$ cat config.mk
export PLATFORM = ihp-sg13g2
export DESIGN_NAME = oai221_stim_gen
export DESIGN_NICKNAME = d
export VERILOG_FILES = /design/src/rtl/oai221_stim_pkg.sv /design/src/rtl/stim_vec_src.sv /design/src/rtl/oai221_stim_gen.sv
export SDC_FILE = /design/constraint.sdc
export NUM_CORES = 1
export LEC_CHECK = 0
export ABC_AREA = 1
export BUFFER_PORTS_ARGS = -buffer_cell sg13g2_buf_4
export CAP_MARGIN = 20
export CORE_MARGIN = 17
export CORE_UTILIZATION = 38
export CTS_BUF_LIST = sg13g2_buf_8
export DETAILED_ROUTE_END_ITERATION = 7
export GPL_ROUTABILITY_DRIVEN = 0
export RECOVER_POWER = 25
export SYNTH_ARGS = -nofsm -noshare
export SYNTH_HDL_FRONTEND = slang
export SYNTH_HIERARCHICAL = 1
export SYNTH_SLANG_ARGS = --single-unit
export TNS_END_PERCENT = 100
$ cat constraint.sdc
create_clock -name CLK -period 1.9 [get_ports CLK]
set_clock_uncertainty 0.2 [all_clocks]
set_input_delay 0.475 -clock CLK [delete_from_list [all_inputs] [get_ports CLK]]
set_output_delay 0.475 -clock CLK [all_outputs]
set_load 0.02 [all_outputs]
$ cat src/rtl/oai221_stim_pkg.sv
// oai221_stim_pkg: shared FSM type, vector constants and golden model
// for the OAI221 characterisation sequencer (optional STIM_LFSR_EN).
package oai221_stim_pkg;

  typedef enum logic [1:0] {
    IDLE = 2'd0,
    RUN  = 2'd1,
    FIN  = 2'd2
  } state_t;

  localparam int NUM_GRAY_VEC = 32;
  localparam int NUM_LFSR_VEC = 31;

  // shift-left Fibonacci register, feedback = s[4] ^ s[2]
  localparam logic [4:0] LFSR_SEED = 5'b00001;
  localparam logic [4:0] LFSR_TAPS = 5'b10100;

  function automatic logic golden_qn(input logic [4:0] v);
    return ~((v[0] | v[1]) & (v[2] | v[3]) & v[4]);
  endfunction

  function automatic logic [4:0] gray5(input logic [4:0] k);
    return k ^ (k >> 1);
  endfunction

endpackage

$ cat src/rtl/stim_vec_src.sv
// stim_vec_src: vector pattern source (Gray walk, or LFSR when
// STIM_LFSR_EN is defined) with running index and last-vector flag.
module stim_vec_src
  import oai221_stim_pkg::*;
(
  input  logic       CLK,
  input  logic       RST,
  input  logic       step,
  input  logic       clear,
`ifdef STIM_LFSR_EN
  input  logic       mode,
`endif
  output logic [4:0] vec,
  output logic [4:0] idx,
  output logic       last
);

  // vector index, restarted on clear, advanced once per vector
  always_ff @(posedge CLK or posedge RST) begin
    if (RST) begin
      idx <= '0;
    end else if (clear) begin
      idx <= '0;
    end else if (step) begin
      idx <= idx + 5'd1;
    end
  end

`ifdef STIM_LFSR_EN
  logic [4:0] lfsr;

  // LFSR steps in lockstep with the index; never reaches zero
  always_ff @(posedge CLK or posedge RST) begin
    if (RST) begin
      lfsr <= LFSR_SEED;
    end else if (clear) begin
      lfsr <= LFSR_SEED;
    end else if (step) begin
      lfsr <= {lfsr[3:0], ^(lfsr & LFSR_TAPS)};
    end
  end

  assign vec  = mode ? lfsr : gray5(idx);
  assign last = mode ? (idx == 5'(NUM_LFSR_VEC - 1))
                     : (idx == 5'(NUM_GRAY_VEC - 1));
`else
  assign vec  = gray5(idx);
  assign last = (idx == 5'(NUM_GRAY_VEC - 1));
`endif

endmodule

$ cat src/rtl/oai221_stim_gen.sv
// oai221_stim_gen: drives an OAI221 cell, samples QN per vector and
// counts mismatches/toggles. STIM_LFSR_EN adds the MODE input.
module oai221_stim_gen
  import oai221_stim_pkg::*;
#(
  parameter int HOLD_W = 8,
  parameter int CNT_W  = 16
) (
  input  logic              CLK,
  input  logic              RST,
  input  logic              START,
  input  logic [HOLD_W-1:0] HOLD,
`ifdef STIM_LFSR_EN
  input  logic              MODE,
`endif
  input  logic              QN,
  output logic              IN1,
  output logic              IN2,
  output logic              IN3,
  output logic              IN4,
  output logic              IN5,
  output logic              BUSY,
  output logic              DONE,
  output logic [4:0]        VEC_IDX,
  output logic [CNT_W-1:0]  ERR_CNT,
  output logic [CNT_W-1:0]  TOG_CNT,
  output logic              FAIL
);

  localparam logic [CNT_W-1:0] CNT_MAX = '1;

  state_t            state;
  state_t            nstate;
  logic [HOLD_W-1:0] hold_q;
  logic [HOLD_W-1:0] hcnt;
  logic              start_acc;
  logic              sample;
  logic              prev_q;
  logic              first_q;
  logic              mis;
  logic              tgl;
  logic [4:0]        vec;
  logic [4:0]        idx;
  logic              last;
  logic              src_step;
  logic              src_clear;

  assign start_acc = (state == IDLE) && START;
  assign sample    = (state == RUN) && (hcnt == hold_q - HOLD_W'(1));
  assign src_step  = sample && !last;
  assign src_clear = start_acc || (sample && last);

`ifdef STIM_LFSR_EN
  logic mode_q;

  // pattern mode is fixed for the whole run
  always_ff @(posedge CLK or posedge RST) begin
    if (RST) begin
      mode_q <= 1'b0;
    end else if (start_acc) begin
      mode_q <= MODE;
    end
  end
`endif

  stim_vec_src u_src (
    .CLK   (CLK),
    .RST   (RST),
    .step  (src_step),
    .clear (src_clear),
`ifdef STIM_LFSR_EN
    .mode  (mode_q),
`endif
    .vec   (vec),
    .idx   (idx),
    .last  (last)
  );

  // state register
  always_ff @(posedge CLK or posedge RST) begin
    if (RST) begin
      state <= IDLE;
    end else begin
      state <= nstate;
    end
  end

  // next state and status outputs
  always_comb begin
    nstate = state;
    BUSY   = 1'b0;
    DONE   = 1'b0;
    unique case (1'b1)
      (state == IDLE): begin
        if (START) nstate = RUN;
      end
      (state == RUN): begin
        BUSY = 1'b1;
        if (sample && last) nstate = FIN;
      end
      (state == FIN): begin
        DONE   = 1'b1;
        nstate = IDLE;
      end
      default: nstate = IDLE;
    endcase
  end

  // hold length latch; a zero request behaves as one cycle
  always_ff @(posedge CLK or posedge RST) begin
    if (RST) begin
      hold_q <= HOLD_W'(1);
    end else if (start_acc) begin
      hold_q <= (HOLD == '0) ? HOLD_W'(1) : HOLD;
    end
  end

  // cycles spent on the current vector
  always_ff @(posedge CLK or posedge RST) begin
    if (RST) begin
      hcnt <= '0;
    end else if (start_acc || sample) begin
      hcnt <= '0;
    end else if (state == RUN) begin
      hcnt <= hcnt + HOLD_W'(1);
    end
  end

  assign mis = (QN != golden_qn(vec));
  assign tgl = !first_q && (QN != prev_q);

  // sampler and saturating result counters
  always_ff @(posedge CLK or posedge RST) begin
    if (RST) begin
      ERR_CNT <= '0;
      TOG_CNT <= '0;
      prev_q  <= 1'b0;
      first_q <= 1'b1;
    end else if (start_acc) begin
      ERR_CNT <= '0;
      TOG_CNT <= '0;
      prev_q  <= 1'b0;
      first_q <= 1'b1;
    end else if (sample) begin
      if (mis && ERR_CNT != CNT_MAX) ERR_CNT <= ERR_CNT + 1'b1;
      if (tgl && TOG_CNT != CNT_MAX) TOG_CNT <= TOG_CNT + 1'b1;
      prev_q  <= QN;
      first_q <= 1'b0;
    end
  end

  assign FAIL    = (ERR_CNT != '0);
  assign VEC_IDX = BUSY ? idx : 5'd0;
  assign IN1     = BUSY & vec[0];
  assign IN2     = BUSY & vec[1];
  assign IN3     = BUSY & vec[2];
  assign IN4     = BUSY & vec[3];
  assign IN5     = BUSY & vec[4];

endmodule

**Word level (Yosys, flattened, before mapping)**

Cells that the tools add are included.

- Memories kept: 0
- Register bits after elaboration: 57
- Bits in latches: 0
- Output and inout port bits: 45
- Bits in writable memories: 0
- Memory bits (read-only): 0
- Logic and storage cells: 77

- Div/mod/pow operators: 0
- $mul: 0
- Add/sub/neg operators: 5
- Equality and inequality tests: 10
- Bitwise gates (word level): 11
- Shift-type cells: 0
- Magnitude comparators: 0
- Reductions and logical operators: 22
- Multiplexer cells: 21

Operator list:

| cell | count |
|---|---|
| two-way mux 16 bit | 6 |
| adder 16 x 1 -> 16 bit (second input constant) | 2 |
| inequality test 16 bit (second input constant) | 2 |
| two-way mux 8 bit | 3 |
| nonzero test 16 bit | 1 |
| two-way mux 5 bit | 3 |
| nonzero test 2 bit | 5 |
| adder 8 x 1 -> 8 bit (second input constant) | 1 |
| equality test 8 bit | 1 |
| zero test 8 bit | 1 |
| subtractor 8 x 1 -> 8 bit (second input constant) | 1 |
| AND 1 bit | 7 |
| logical AND 1 bit | 7 |
| two-way mux 1 bit | 6 |
| AND reduction 2 bit | 3 |
| adder 5 x 1 -> 5 bit (second input constant) | 1 |
| equality test 5 bit (second input constant) | 1 |
| bitwise XOR 5 x 4 -> 5 bit | 1 |
| two-way mux 2 bit | 2 |
| inequality test 2 bit (second input constant) | 2 |
| one-hot mux 2 bit (2 select lines) | 1 |
| equality test 2 x 1 -> 1 bit (second input constant) | 1 |
| equality test 2 bit (second input constant) | 1 |
| zero test 1 bit | 2 |
| 5 further kinds | 8 |

**Longest topological paths before layout**

Gate-level depths: netlist of the first run.

- Word-level depth: 10
- Mapped depth: 17
- Gate-level depth less buffers: 16

**Cells and area by module**

The synthesis of the first run kept the hierarchy.

Modules (own cells, without submodules):

| module | area an instance (um^2) | cells an instance | times used | sequential area each (um^2) |
|---|---|---|---|---|
| oai221_stim_gen | 5,552.1 | 394 | 1 | 2,547.4 |
| stim_vec_src | 520.7 | 35 | 1 | 244.9 |

**Worst setup path after synthesis of the first run**

Ideal clock, no wire load.

- Path type: register -> register
- Start point: reg ERR_CNT[0]
- End point: reg ERR_CNT[0]
- Clock period less this slack: 1,903 ps
- Path slack: -3 ps
- Data required time: 1,581 ps
- Arrival: 1,583 ps
- Cell stages (with the launch flop): 13
- Setup time: 119 ps
- Cell sequence: dfrbpq_1 -> nand2_1 -> nor3_2 -> nand4_1 -> nor3_2 -> nand4_1 -> nor3_2 -> nand3_1 -> buf_2 -> nand2_2 -> buf_8 -> nand3_1 -> nand2_1

- Cells in the longest elaborated chain, start to end: 4

Ends and longest elaborated chain:

| what | line | RTL |
|---|---|---|
| start: declaration | oai221_stim_gen.sv:25 | `output logic [CNT_W-1:0] ERR_CNT,` |
| start signal: assignment | oai221_stim_gen.sv:145 | `if (mis && ERR_CNT != CNT_MAX) ERR_CNT <= ERR_CNT + 1'b1;` |
| adder 16 x 1 -> 16 bit or inequality test 16 bit (tied branches) | oai221_stim_gen.sv:145 |  |
| two-way mux 16 bit or logical AND 1 bit (tied branches) | oai221_stim_gen.sv:145 |  |
| two-way mux 16 bit or nonzero test 2 bit (tied branches) | - |  |
| two-way mux 16 bit or AND reduction 2 bit (tied branches) | - |  |

Several ways; a longest one is shown, not always the timed one. The select of a mux whose other input is x is not followed.
A chain may end at the register's enable or synchronous reset.

**Worst setup path in the final report of the first run**

- Start point: reg hold_q[2]
- End point: reg ERR_CNT[12]

- Cells in the longest elaborated chain, start to end: 5

Ends and longest elaborated chain:

| what | line | RTL |
|---|---|---|
| start: declaration | oai221_stim_gen.sv:34 | `logic [HOLD_W-1:0] hold_q;` |
| start signal: assignment | oai221_stim_gen.sv:114 | `hold_q <= (HOLD == '0) ? HOLD_W'(1) : HOLD;` |
| subtractor 8 x 1 -> 8 bit | oai221_stim_gen.sv:49 | `assign sample = (state == RUN) && (hcnt == hold_q - HOLD_W'(1));` |
| equality test 8 bit | oai221_stim_gen.sv:49 |  |
| logical AND 1 bit | oai221_stim_gen.sv:49 |  |
| nonzero test 2 bit (no line) | - |  |
| AND reduction 2 bit (no line) | - |  |

Every way passes these cells.

==> run metrics, run 1 <==
status finished, violations left; failing checks fanout limit, setup timing; largest net degree at the start of global routing 17; Rows 32; Synth cell types 31; count of input and output buffers 56; antenna cells 0; commonest cells after routing, fill and taps aside inv_1 (68), nand2_1 (66), buf_4 (57); post-DP HPWL between 9000 and 10000 um; Final min period 1910 ps; routed vias/inst 5.42; wl on Metal2 6900 um; synthesized area per cell 14.2 um2; Synth warnings 4; fin nets 575; vias in the first global route between 3000 and 4000; worst slew pin tran 236 ps; Non-Filler Instances about 580; Required @ worst endpoint about 1800 ps; initial antenna violation count 0; Syn Inst Count ~430; chip height 160 um; Leak Pwr 498 nW; Final Cycle Share 100%; DRC Markers 0; Antenna Violating Nets Remaining 0; Pins Over Slew Limit 0; CP arrival around 1800 ps; CTS H-tree lvls 4; Root Buffer Master buf_8; Die X between 150 and 200 um; final setup violation count 3; Power per Cell Area 334 nW/um2; setup ws final -7.44 ps; drt pass-1 iters 4; worst vdd ir approximately 8.4 mV; Hold Crit Start TOG_CNT[13]; CTS buffer count 17; routed vias 3121; Max transition margin 90.6%; # fillers ~890; max-fanout violation count 1; Most used DFF post-synth dfrbpq_1; r2r startpoint hold_q[2]; Routed wire per std cell approximately 21 um; Layout area overhead 31.9%; Core Region ~15000 um2; final global-route overflow total 0; TAP cells 0; Yosys reg bits 57; CTS max path bufs 2; setup_tns -11.9 ps; Routed WL 12200 um; Metal4 WL post-DR between 150 and 200 um; share of cells above drive strength 1 a little over a quarter; die footprint 25700 um2; Crit. Startpoint hold_q[2]; Highest Clock Rate 0.524 GHz; number of DRC violations after detailed-routing iteration 0 129; mapped cell area between 6000 and 7000 um2; Clk Latency, worst-skew pair 220 ps; aggregate global-route resource usage 6.63%; hold worst-path end TOG_CNT[13]; CTS tree built; crit path launch type flop; r2r endpoint ERR_CNT[12]; multi-input gate area in the final layout 2920 um2; register area share after synthesis about 46%; max cap viols 0; worst min-delay path category flop to flop; Clock transition at path regs 30 ps; Worst R2R Setup Slack -7 ps; Post-DP Area about 7100 um2; initial core utilization 39.9%; Final Hold Fails 0; Sink Count 57; Placement Setup Slack -48.1 ps; Crit. End Element flop; I/O pin count between 50 and 60; largest fanout on the critical path 6; most common cell after layout, fill and taps aside inv_1; Setup Crit Path Kind flop to flop; Total Power approximately 2.7 mW; routed wl Metal3 just over 5000 um; FF-to-FF path depth 18; RSZ-0062 raised after global routing true; placed cell count 523; first-pass GRT wire length 19900 um; Hold Path Stages 2; hold buffer count at cts 0; syn_nets 441; register area between 2000 and 3000 um2; cell area after layout 8010 um2
[area by class of cell]
cell class / instances / share of cell area, %
clock buffers: 17 / 5.01
clock inverters: 15 / 1.02
inverters: 61 / 4.46
multi-input cells: 300 / 36.4
flip-flops and latches: 57 / 35.0
repair buffers: 126 / 18.1
[kinds of logic after synthesis]
logic type / count (synthesis) / share of synthesized area [%]
compound gates: 35 / 5.80
xor+xnor: 21 / 5.02
simple gates: 240 / 34.3
mux: 4 / 1.20
flops: 57 / 46.0
buf+inv: 72 / 7.68
[report_power, final]
group	internal, mW	switching [mW]	total (mW)
combinational	0.0148	0.0229	0.0378
clock	0.673	0.395	1.07
sequential	1.57	0	1.57
total	2.26	0.418	2.68
[synthesized netlist by cell type, types with 3 or more instances]
cell type / instances / area share (%)
inv_2: 3 / 0.36
nand2b_1: 9 / 1.3
nand2_1: 78 / 9.3
a21oi_1: 15 / 2.2
nor2_1: 43 / 5.1
inv_1: 58 / 5.2
nor3_2: 6 / 1.6
and2_1: 4 / 0.60
buf_1: 6 / 0.72
nor4_1: 6 / 1.1
xor2_1: 13 / 3.1
nor3_1: 14 / 2.1
mux2_1: 4 / 1.2
a21oi_2: 4 / 0.96
o21ai_1: 13 / 1.9
nand2_2: 15 / 2.7
xnor2_1: 8 / 1.9
dfrbpq_1: 57 / 46
nor2b_1: 12 / 1.8
nand4_1: 11 / 2.0
nand3_1: 35 / 5.2
[worst max-delay path: stages (launching register included)]
cell,delay [ps]
dfrbpq_2,180
inv_2,40
nand3b_1,150
buf_2,130
nand2_1,30
nand2_1,60
xnor2_1,90
nand2_2,70
nor2_2,50
nand3_1,120
nor2_2,140
buf_1,110
nand2_2,60
inv_4,40
nand2_2,70
buf_4,100
inv_4,50
nand2_1,50
nand2_1,40
[flip-flops by register name, summed over array words and instances, names as in the netlist]
name / flops
state: 2
first_q: 1
hold_q: 8
hcnt: 8
TOG_CNT: 16
ERR_CNT: 16
u_src/idx: 5
prev_q: 1
[metal layers]
layer / share of wire, % / vias to the layer above / track usage (%)
Metal1: - / 1706 / -
Metal2: 56 / 1375 / 17.0
Metal3: 42 / 38 / 10.3
Metal4: 1.3 / 2 / 0
Metal5: 0.057 / - / 0
[stage by stage]
step | hold WS [ps] | utilization, %
final | 106 | 52.7
after global routing | 130 | 52.7
after CTS | 114 | 50.4
after detailed placement | 107 | 47.0
after global placement | 88.9 | 47.0
after floorplan | 74.9 | -
[worst max path at each step]
stage | endpoint | slack [ps]
6_report | ERR_CNT[12] | -7
5_1_grt | ERR_CNT[2] | -170
4_1_cts | u_src/idx[4] | 3
3_5_place_dp | u_src/idx[0] | -50
3_3_place_gp | u_src/idx[0] | 7
2_1_floorplan | TOG_CNT[6] | 0.4
[repair_timing]
item,CTS,global route
endpoints found under the setup margin,13,46
endpoints found under the hold margin,0,0
pin swaps,3,22
gates resized for setup,3,56
setup buffers,5,18
Note: power is estimated with default switching activity, not from simulation.
==> run 2, diff against run 1 <==
==> constraint.sdc (replaced) <==
create_clock -name CLK -period 1.9 [get_ports CLK]
set_clock_uncertainty 0.2 [all_clocks]
set_input_delay 0.38 -clock CLK [delete_from_list [all_inputs] [get_ports CLK]]
set_output_delay 0.38 -clock CLK [all_outputs]
set_load 0.02 [all_outputs]
==> run 2 against run 1 <==
Effect of this change: the flow finishes with violations (fanout limit); critical path depth fell by 1; cell count fell by 1.4%; combinational power fell by 4%; clock-buffer cell count did not move; maximum frequency rose by 0.98%; flip-flop and latch count did not move; sequential power barely moved; register-to-register slack improved by 20 ps; clock power fell by 4%; first-iteration DRC count fell by 9.3%; critical endpoint is now u_src/idx[4]; highest routed layer is now Metal4.
==> run metrics, run 2 (synthesis results as in run 1) <==
r2r startpoint hold_q[2]; Final Hold Fails 0 (unchanged); max-fanout violation count 1 (unchanged); worst min-delay path category flop to flop; # fillers 891 (-0.34%); TAP cells 0 (unchanged); Sw Share 14.8% (-0.87 points); setup_tns 0 ps (+11.9 ps); Required @ worst endpoint 1810 ps (about the same); Sink Count 57 (unchanged); number of DRC violations after detailed-routing iteration 0 117 (-9.3%); fin nets 575 (unchanged); Die X 160 um (unchanged); vias in the first global route 3080 (-5.3%); Root Buffer Master buf_8; internal power 2.25 mW (-0.58%); count of input and output buffers 56 (unchanged); largest registers ERR_CNT: 16 flops, TOG_CNT: 16 flops; Antenna Violating Nets Remaining 0 (unchanged); Crit. End Element flop; hold buffer count at cts 0 (unchanged); Crit. Startpoint hold_q[2]; largest net degree at the start of global routing 17 (unchanged); CTS max path bufs 2 (unchanged); first-pass GRT wire length 18900 um (-5.2%); max cap viols 0 (unchanged); post-layout util 52.1% (-0.60 points); Final Cycle Share 99.4% (-0.97 points); Hold Crit Start first_q; DRC Markers 0 (unchanged); chip height 160 um (unchanged); worst slew pin tran 232 ps (-3.85 ps); Setup Crit Path Kind flop to flop; Leak Pwr 503 nW (+0.94%); CP arrival 1790 ps (-20 ps); Clk Latency, worst-skew pair 220 ps (about the same); antenna cells 0 (unchanged); Total Power 2.63 mW (-1.6%); placed cell count 522 (-0.19%); Routed WL 11900 um (-2.9%); post-DP HPWL 9030 um (-1.6%); Clock transition at path regs 30 ps (about the same); largest fanout on the critical path 6 (unchanged); I/O pin count 57 (unchanged); Seq pwr share 59.6% (+0.9 points); die footprint 25700 um2 (unchanged); Non-Filler Instances 568 (-1.4%); aggregate global-route resource usage 6.34% (-0.29 points); failing checks fanout limit; Switch Pwr 389 uW (-7.1%); Logic pwr share 1.4% (about the same); worst vdd ir 5.79 mV (-31%); CTS H-tree lvls 4 (unchanged); routed vias/inst 5.38 (-0.64%); RSZ-0062 raised after global routing true; Highest Clock Rate 0.529 GHz (+0.98%); Pins Over Slew Limit 0 (unchanged); initial antenna violation count 0 (unchanged); Hold WS 102 ps (-4.15 ps); drt pass-1 iters 4 (unchanged); commonest cells after routing, fill and taps aside nand2_1 (74), inv_1 (59), buf_4 (56); final setup violation count 0 (-3); CTS tree built; Clock Power Share 39.0% (-0.9 points); Layout area overhead 30.4%; Final min period 1890 ps (-18.4 ps); CTS buffer count 17 (unchanged); most common cell after layout, fill and taps aside nand2_1; initial core utilization 39.9% (unchanged); share of cells above drive strength 1 26.6% (about the same); crit path launch type flop; Max transition margin 90.7% (+0.15 points); final global-route overflow total 0 (unchanged); Rows 32 (unchanged); routed vias 3058 (-2.0%); Routed wire per std cell 20.9 um (-1.5%); Core Region 15200 um2 (unchanged); status finished, violations left; Power per Cell Area 333 nW/um2 (-0.46%)
==> run 2: cell count changes in the layout (fill, tap and decap cells not counted), moves of 2 or more <==
cell	change
buf_2	+5
inv_2	+2
buf_1	-2
nand2_2	-8
a21oi_1	-4
inv_1	-9
nor2_2	-2
nor2_1	+2
a21oi_2	+4
nand2_1	+8
==> run 2: layer usage <==
metal | global-route usage (%) | vias up | routed length, um
Metal5 | 0 | - | 0
Metal4 | 0 | 0 | 183
Metal3 | 10.2 | 44 | 5120
Metal2 | 15.8 | 1325 | 6580
Metal1 | - | 1689 | -
==> run 2: per-stage QoR <==
step / cell area (um2) / setup WS, ps
final: 7920 / 11.0
after global routing: 7920 / -104
after CTS: 7580 / 6.05
after detailed placement: 7140 / 4.49
after global placement: 7140 / 20.4
after floorplan: 6070 / 0.367
==> run 2: worst paths after layout <==
path	end	slack, ps	depth (start not counted)
min	first_q	100	2
min reg2reg	first_q	100	2
min in group asynchronous	u_src/idx[2]	410	2
max	u_src/idx[4]	10	17
max in group asynchronous	ERR_CNT[10]	510	4
max reg2reg	u_src/idx[4]	10	17
==> run 2: area by class of cell <==
class                      count  area, um2  area share (%)
clock buffer                  17        401            5.06
clock inverter                 7       38.1           0.481
inverter                      61        356            4.49
multi-input combinational    300       2890            36.5
sequential                    57       2800            35.4
timing repair buffer         126       1430            18.1
==> run 2: timing repair <==
item	CTS	global route
setup endpoints to repair	1	45
hold endpoints to repair	0	0
pin swaps	1	17
gates resized for setup	2	47
setup buffers	0	22
==> run 2: critical path: stages (launching register included) <==
cell and delay [ps]:
dfrbpq_2 190, inv_2 30, nand3b_1 150, buf_1 110, nand2_1 40, nand2_1 60, xnor2_1 70, nand2_1 90
nor2_2 70, nand3_1 120, nor2_2 140, inv_2 70, buf_8 80, o21ai_1 110, inv_2 90, buf_1 90
nand2_2 40, nor2b_2 30
==> run 2: power by group through the flow <==
stage          registers (mW)  clock network (mW)  logic [mW]
5_1_grt                  1.57                1.11      0.0408
6_report                 1.57                1.03      0.0363
3_3_place_gp             1.58                   0      0.0398
4_1_cts                  1.57                1.04      0.0403
3_5_place_dp             1.58                   0      0.0402
2_1_floorplan            1.58                   0      0.0137
==> run 3, diff against run 2 <==
Settings changed: RECOVER_POWER 25 to unset.
Clock period 1.9 ns to 2.45 ns, I/O delays scaled along.
==> run 3 against run 2 <==
Effect of this change: the run still ends with fanout limit unresolved; sequential power shrank 22%; non-clock buffer count shrank 42; setup slack improved by 210 ps; flip-flop and latch count is the same; maximum frequency shrank 15%; first-iteration DRC count grew 28%; cell count is 7.4% lower; largest cell class unchanged; largest power group unchanged.
==> run metrics, run 3 (synthesis results as in run 1) <==
DRC Markers 0 (unchanged); Root Buffer Master buf_8; Routed wire per std cell 20.9 um (+0.11%); die footprint 25700 um2 (unchanged); RSZ-0062 raised after global routing false; Max transition margin 89.4% (-1.3 points); post-layout util 48.7% (-3.4 points); CP delay by family, top simple AND/OR/NAND/NOR gates; Leak Pwr 528 nW (+5.0%); cell chain of the critical path nand2_1, nor3_2, nand4_1, nor3_2, nand4_1, nor3_2, nand3_1, nand2_2, buf_1, nand3_1, nand2_1; largest fanout on the critical path 8 (+2); Die X 160 um (unchanged); Crit. End Element flop; TAP cells 0 (unchanged); drt pass-1 iters 4 (unchanged); Metal4 global-route usage 0% (unchanged); CP max stage delay 280 ps (+90 ps); crit path launch type flop; worst slew pin tran 265 ps (+32.7 ps); Worst path most repeated cell nor3_2; CTS buffer count 17 (unchanged); initial antenna violation count 0 (unchanged); routed vias/inst 5.52 (+2.5%); Highest Clock Rate 0.449 GHz (-15%); chip height 160 um (unchanged); largest net degree at the start of global routing 17 (unchanged); # resized after CTS 0 (-2); # fillers 920 (+3.3%); multi-input gate area in the final layout 2810 um2 (-2.7%); commonest cells after routing, fill and taps aside nand2_1 (78), inv_1 (65), dfrbpq_1 (57); I/O pin count 57 (unchanged); final setup violation count 0 (unchanged); worst min-delay path category flop to flop; CP Buf/Inv Count 1 (-5); antenna cells 0 (unchanged); FF-to-FF path depth 11 (-6); Core Region 15200 um2 (unchanged); most common cell after layout, fill and taps aside nand2_1; Routed WL 11000 um (-7.3%); Hold Crit Start first_q; slowest cell on the critical path nand4_1; first-pass GRT wire length 18700 um (-0.65%); Setup Crit Path Kind flop to flop; Sink Count 57 (unchanged); CTS H-tree lvls 4 (unchanged); max cap viols 0 (unchanged); hold worst-path end first_q; Required @ worst endpoint 2350 ps (+540 ps); Clk Latency, worst-skew pair 220 ps (about the same); Metal3 Track Usage GR 10.0% (-0.19 points); fin nets 533 (-7.3%); Metal2 Usage GRT 15.7% (-0.12 points); worst vdd ir 12.4 mV (+110%); CTS max path bufs 2 (unchanged); initial core utilization 39.9% (unchanged); Final Cycle Share 90.9% (-8.5 points); CTS tree built; Pins Over Slew Limit 0 (unchanged); Worst R2R Setup Slack 220 ps (+210 ps); aggregate global-route resource usage 6.26% (-0.080 points); post-DP HPWL 8660 um (-4.1%); final global-route overflow total 0 (unchanged); share of cells above drive strength 1 20.2% (-6.4 points); Rows 32 (unchanged); CP arrival 2130 ps (+340 ps); number of DRC violations after detailed-routing iteration 0 150 (+28%); vias in the first global route 3065 (-0.49%); failing checks fanout limit; Final min period 2230 ps (+338 ps); routed vias 2902 (-5.1%); status finished, violations left; count of input and output buffers 56 (unchanged); Layout area overhead 21.9%; setup_tns 0 ps (unchanged); Final Hold Fails 0 (unchanged); largest registers ERR_CNT: 16 flops, TOG_CNT: 16 flops; r2r endpoint ERR_CNT[8]; register area 2790 um2 (-0.39%); max-fanout violation count 1 (unchanged); Antenna Violating Nets Remaining 0 (unchanged); r2r startpoint ERR_CNT[0]; GR peak layer Metal2; Clock transition at path regs 30 ps (about the same); Power per Cell Area 275 nW/um2 (-17%); Hold Path Stages 2 (unchanged)
[run 3: changes by cell type in the layout (fill, tap and decap cells not counted), sizes merged]
| cell | change |
|---|---|
| dlygate4sd2 | -1 |
| buf | -41 |
[run 3: where the power goes]
group          internal [mW]  total (mW)  switching [mW]
logic                 0.0113      0.0280          0.0167
clock network          0.511       0.789           0.277
registers               1.22        1.22               0
[run 3: worst register-to-register path: cells and delay by family, from the launching register on]
family,cells,stage delay (ps)
buf+inv,1,170
flops,1,250
simple gates,10,1480
[run 3: metrics by stage]
stage	hold WS [ps]	cell area (um2)	total power [mW]	setup WS (ps)	instances
floorplan	74.9	6070	1.24	547	429
finish	100	7400	2.03	223	526
global placement	88.6	6940	1.26	251	499
global route	122	7400	2.10	42.3	526
detailed placement	90.8	6940	1.26	242	499
CTS	99.0	7380	2.05	225	523
[run 3: timing repair]
item                       4_1_cts  5_1_grt
hold buffers                     0        0
setup buffers                    0        3
setup endpoints to repair        0        7
[run 3: worst max path at each step]
stage / start / end / slack, ps / depth (start not counted)
2_1_floorplan: ERR_CNT[0] / ERR_CNT[0] / 550 / 12
3_3_place_gp: TOG_CNT[0] / TOG_CNT[3] / 250 / 12
3_5_place_dp: ERR_CNT[0] / ERR_CNT[8] / 240 / 11
4_1_cts: ERR_CNT[0] / ERR_CNT[8] / 230 / 11
5_1_grt: ERR_CNT[0] / ERR_CNT[8] / 40 / 11
6_report: ERR_CNT[0] / ERR_CNT[8] / 220 / 11
[run 3: area by class of cell]
class                      count  area share [%]
inverter                      61            4.56
clock inverter                 7           0.515
clock buffer                  17            5.42
timing repair buffer          84            13.8
sequential                    57            37.7
multi-input combinational    300            38.0
[run 3: layer usage]
| layer | wire length [um] | part of all wire [%] | vias to the layer above |
|---|---|---|---|
| Metal5 | 0 | 0 | - |
| Metal4 | 83 | 0.75 | 0 |
| Metal3 | 4900 | 45 | 28 |
| Metal2 | 6030 | 55 | 1266 |
| Metal1 | - | - | 1608 |
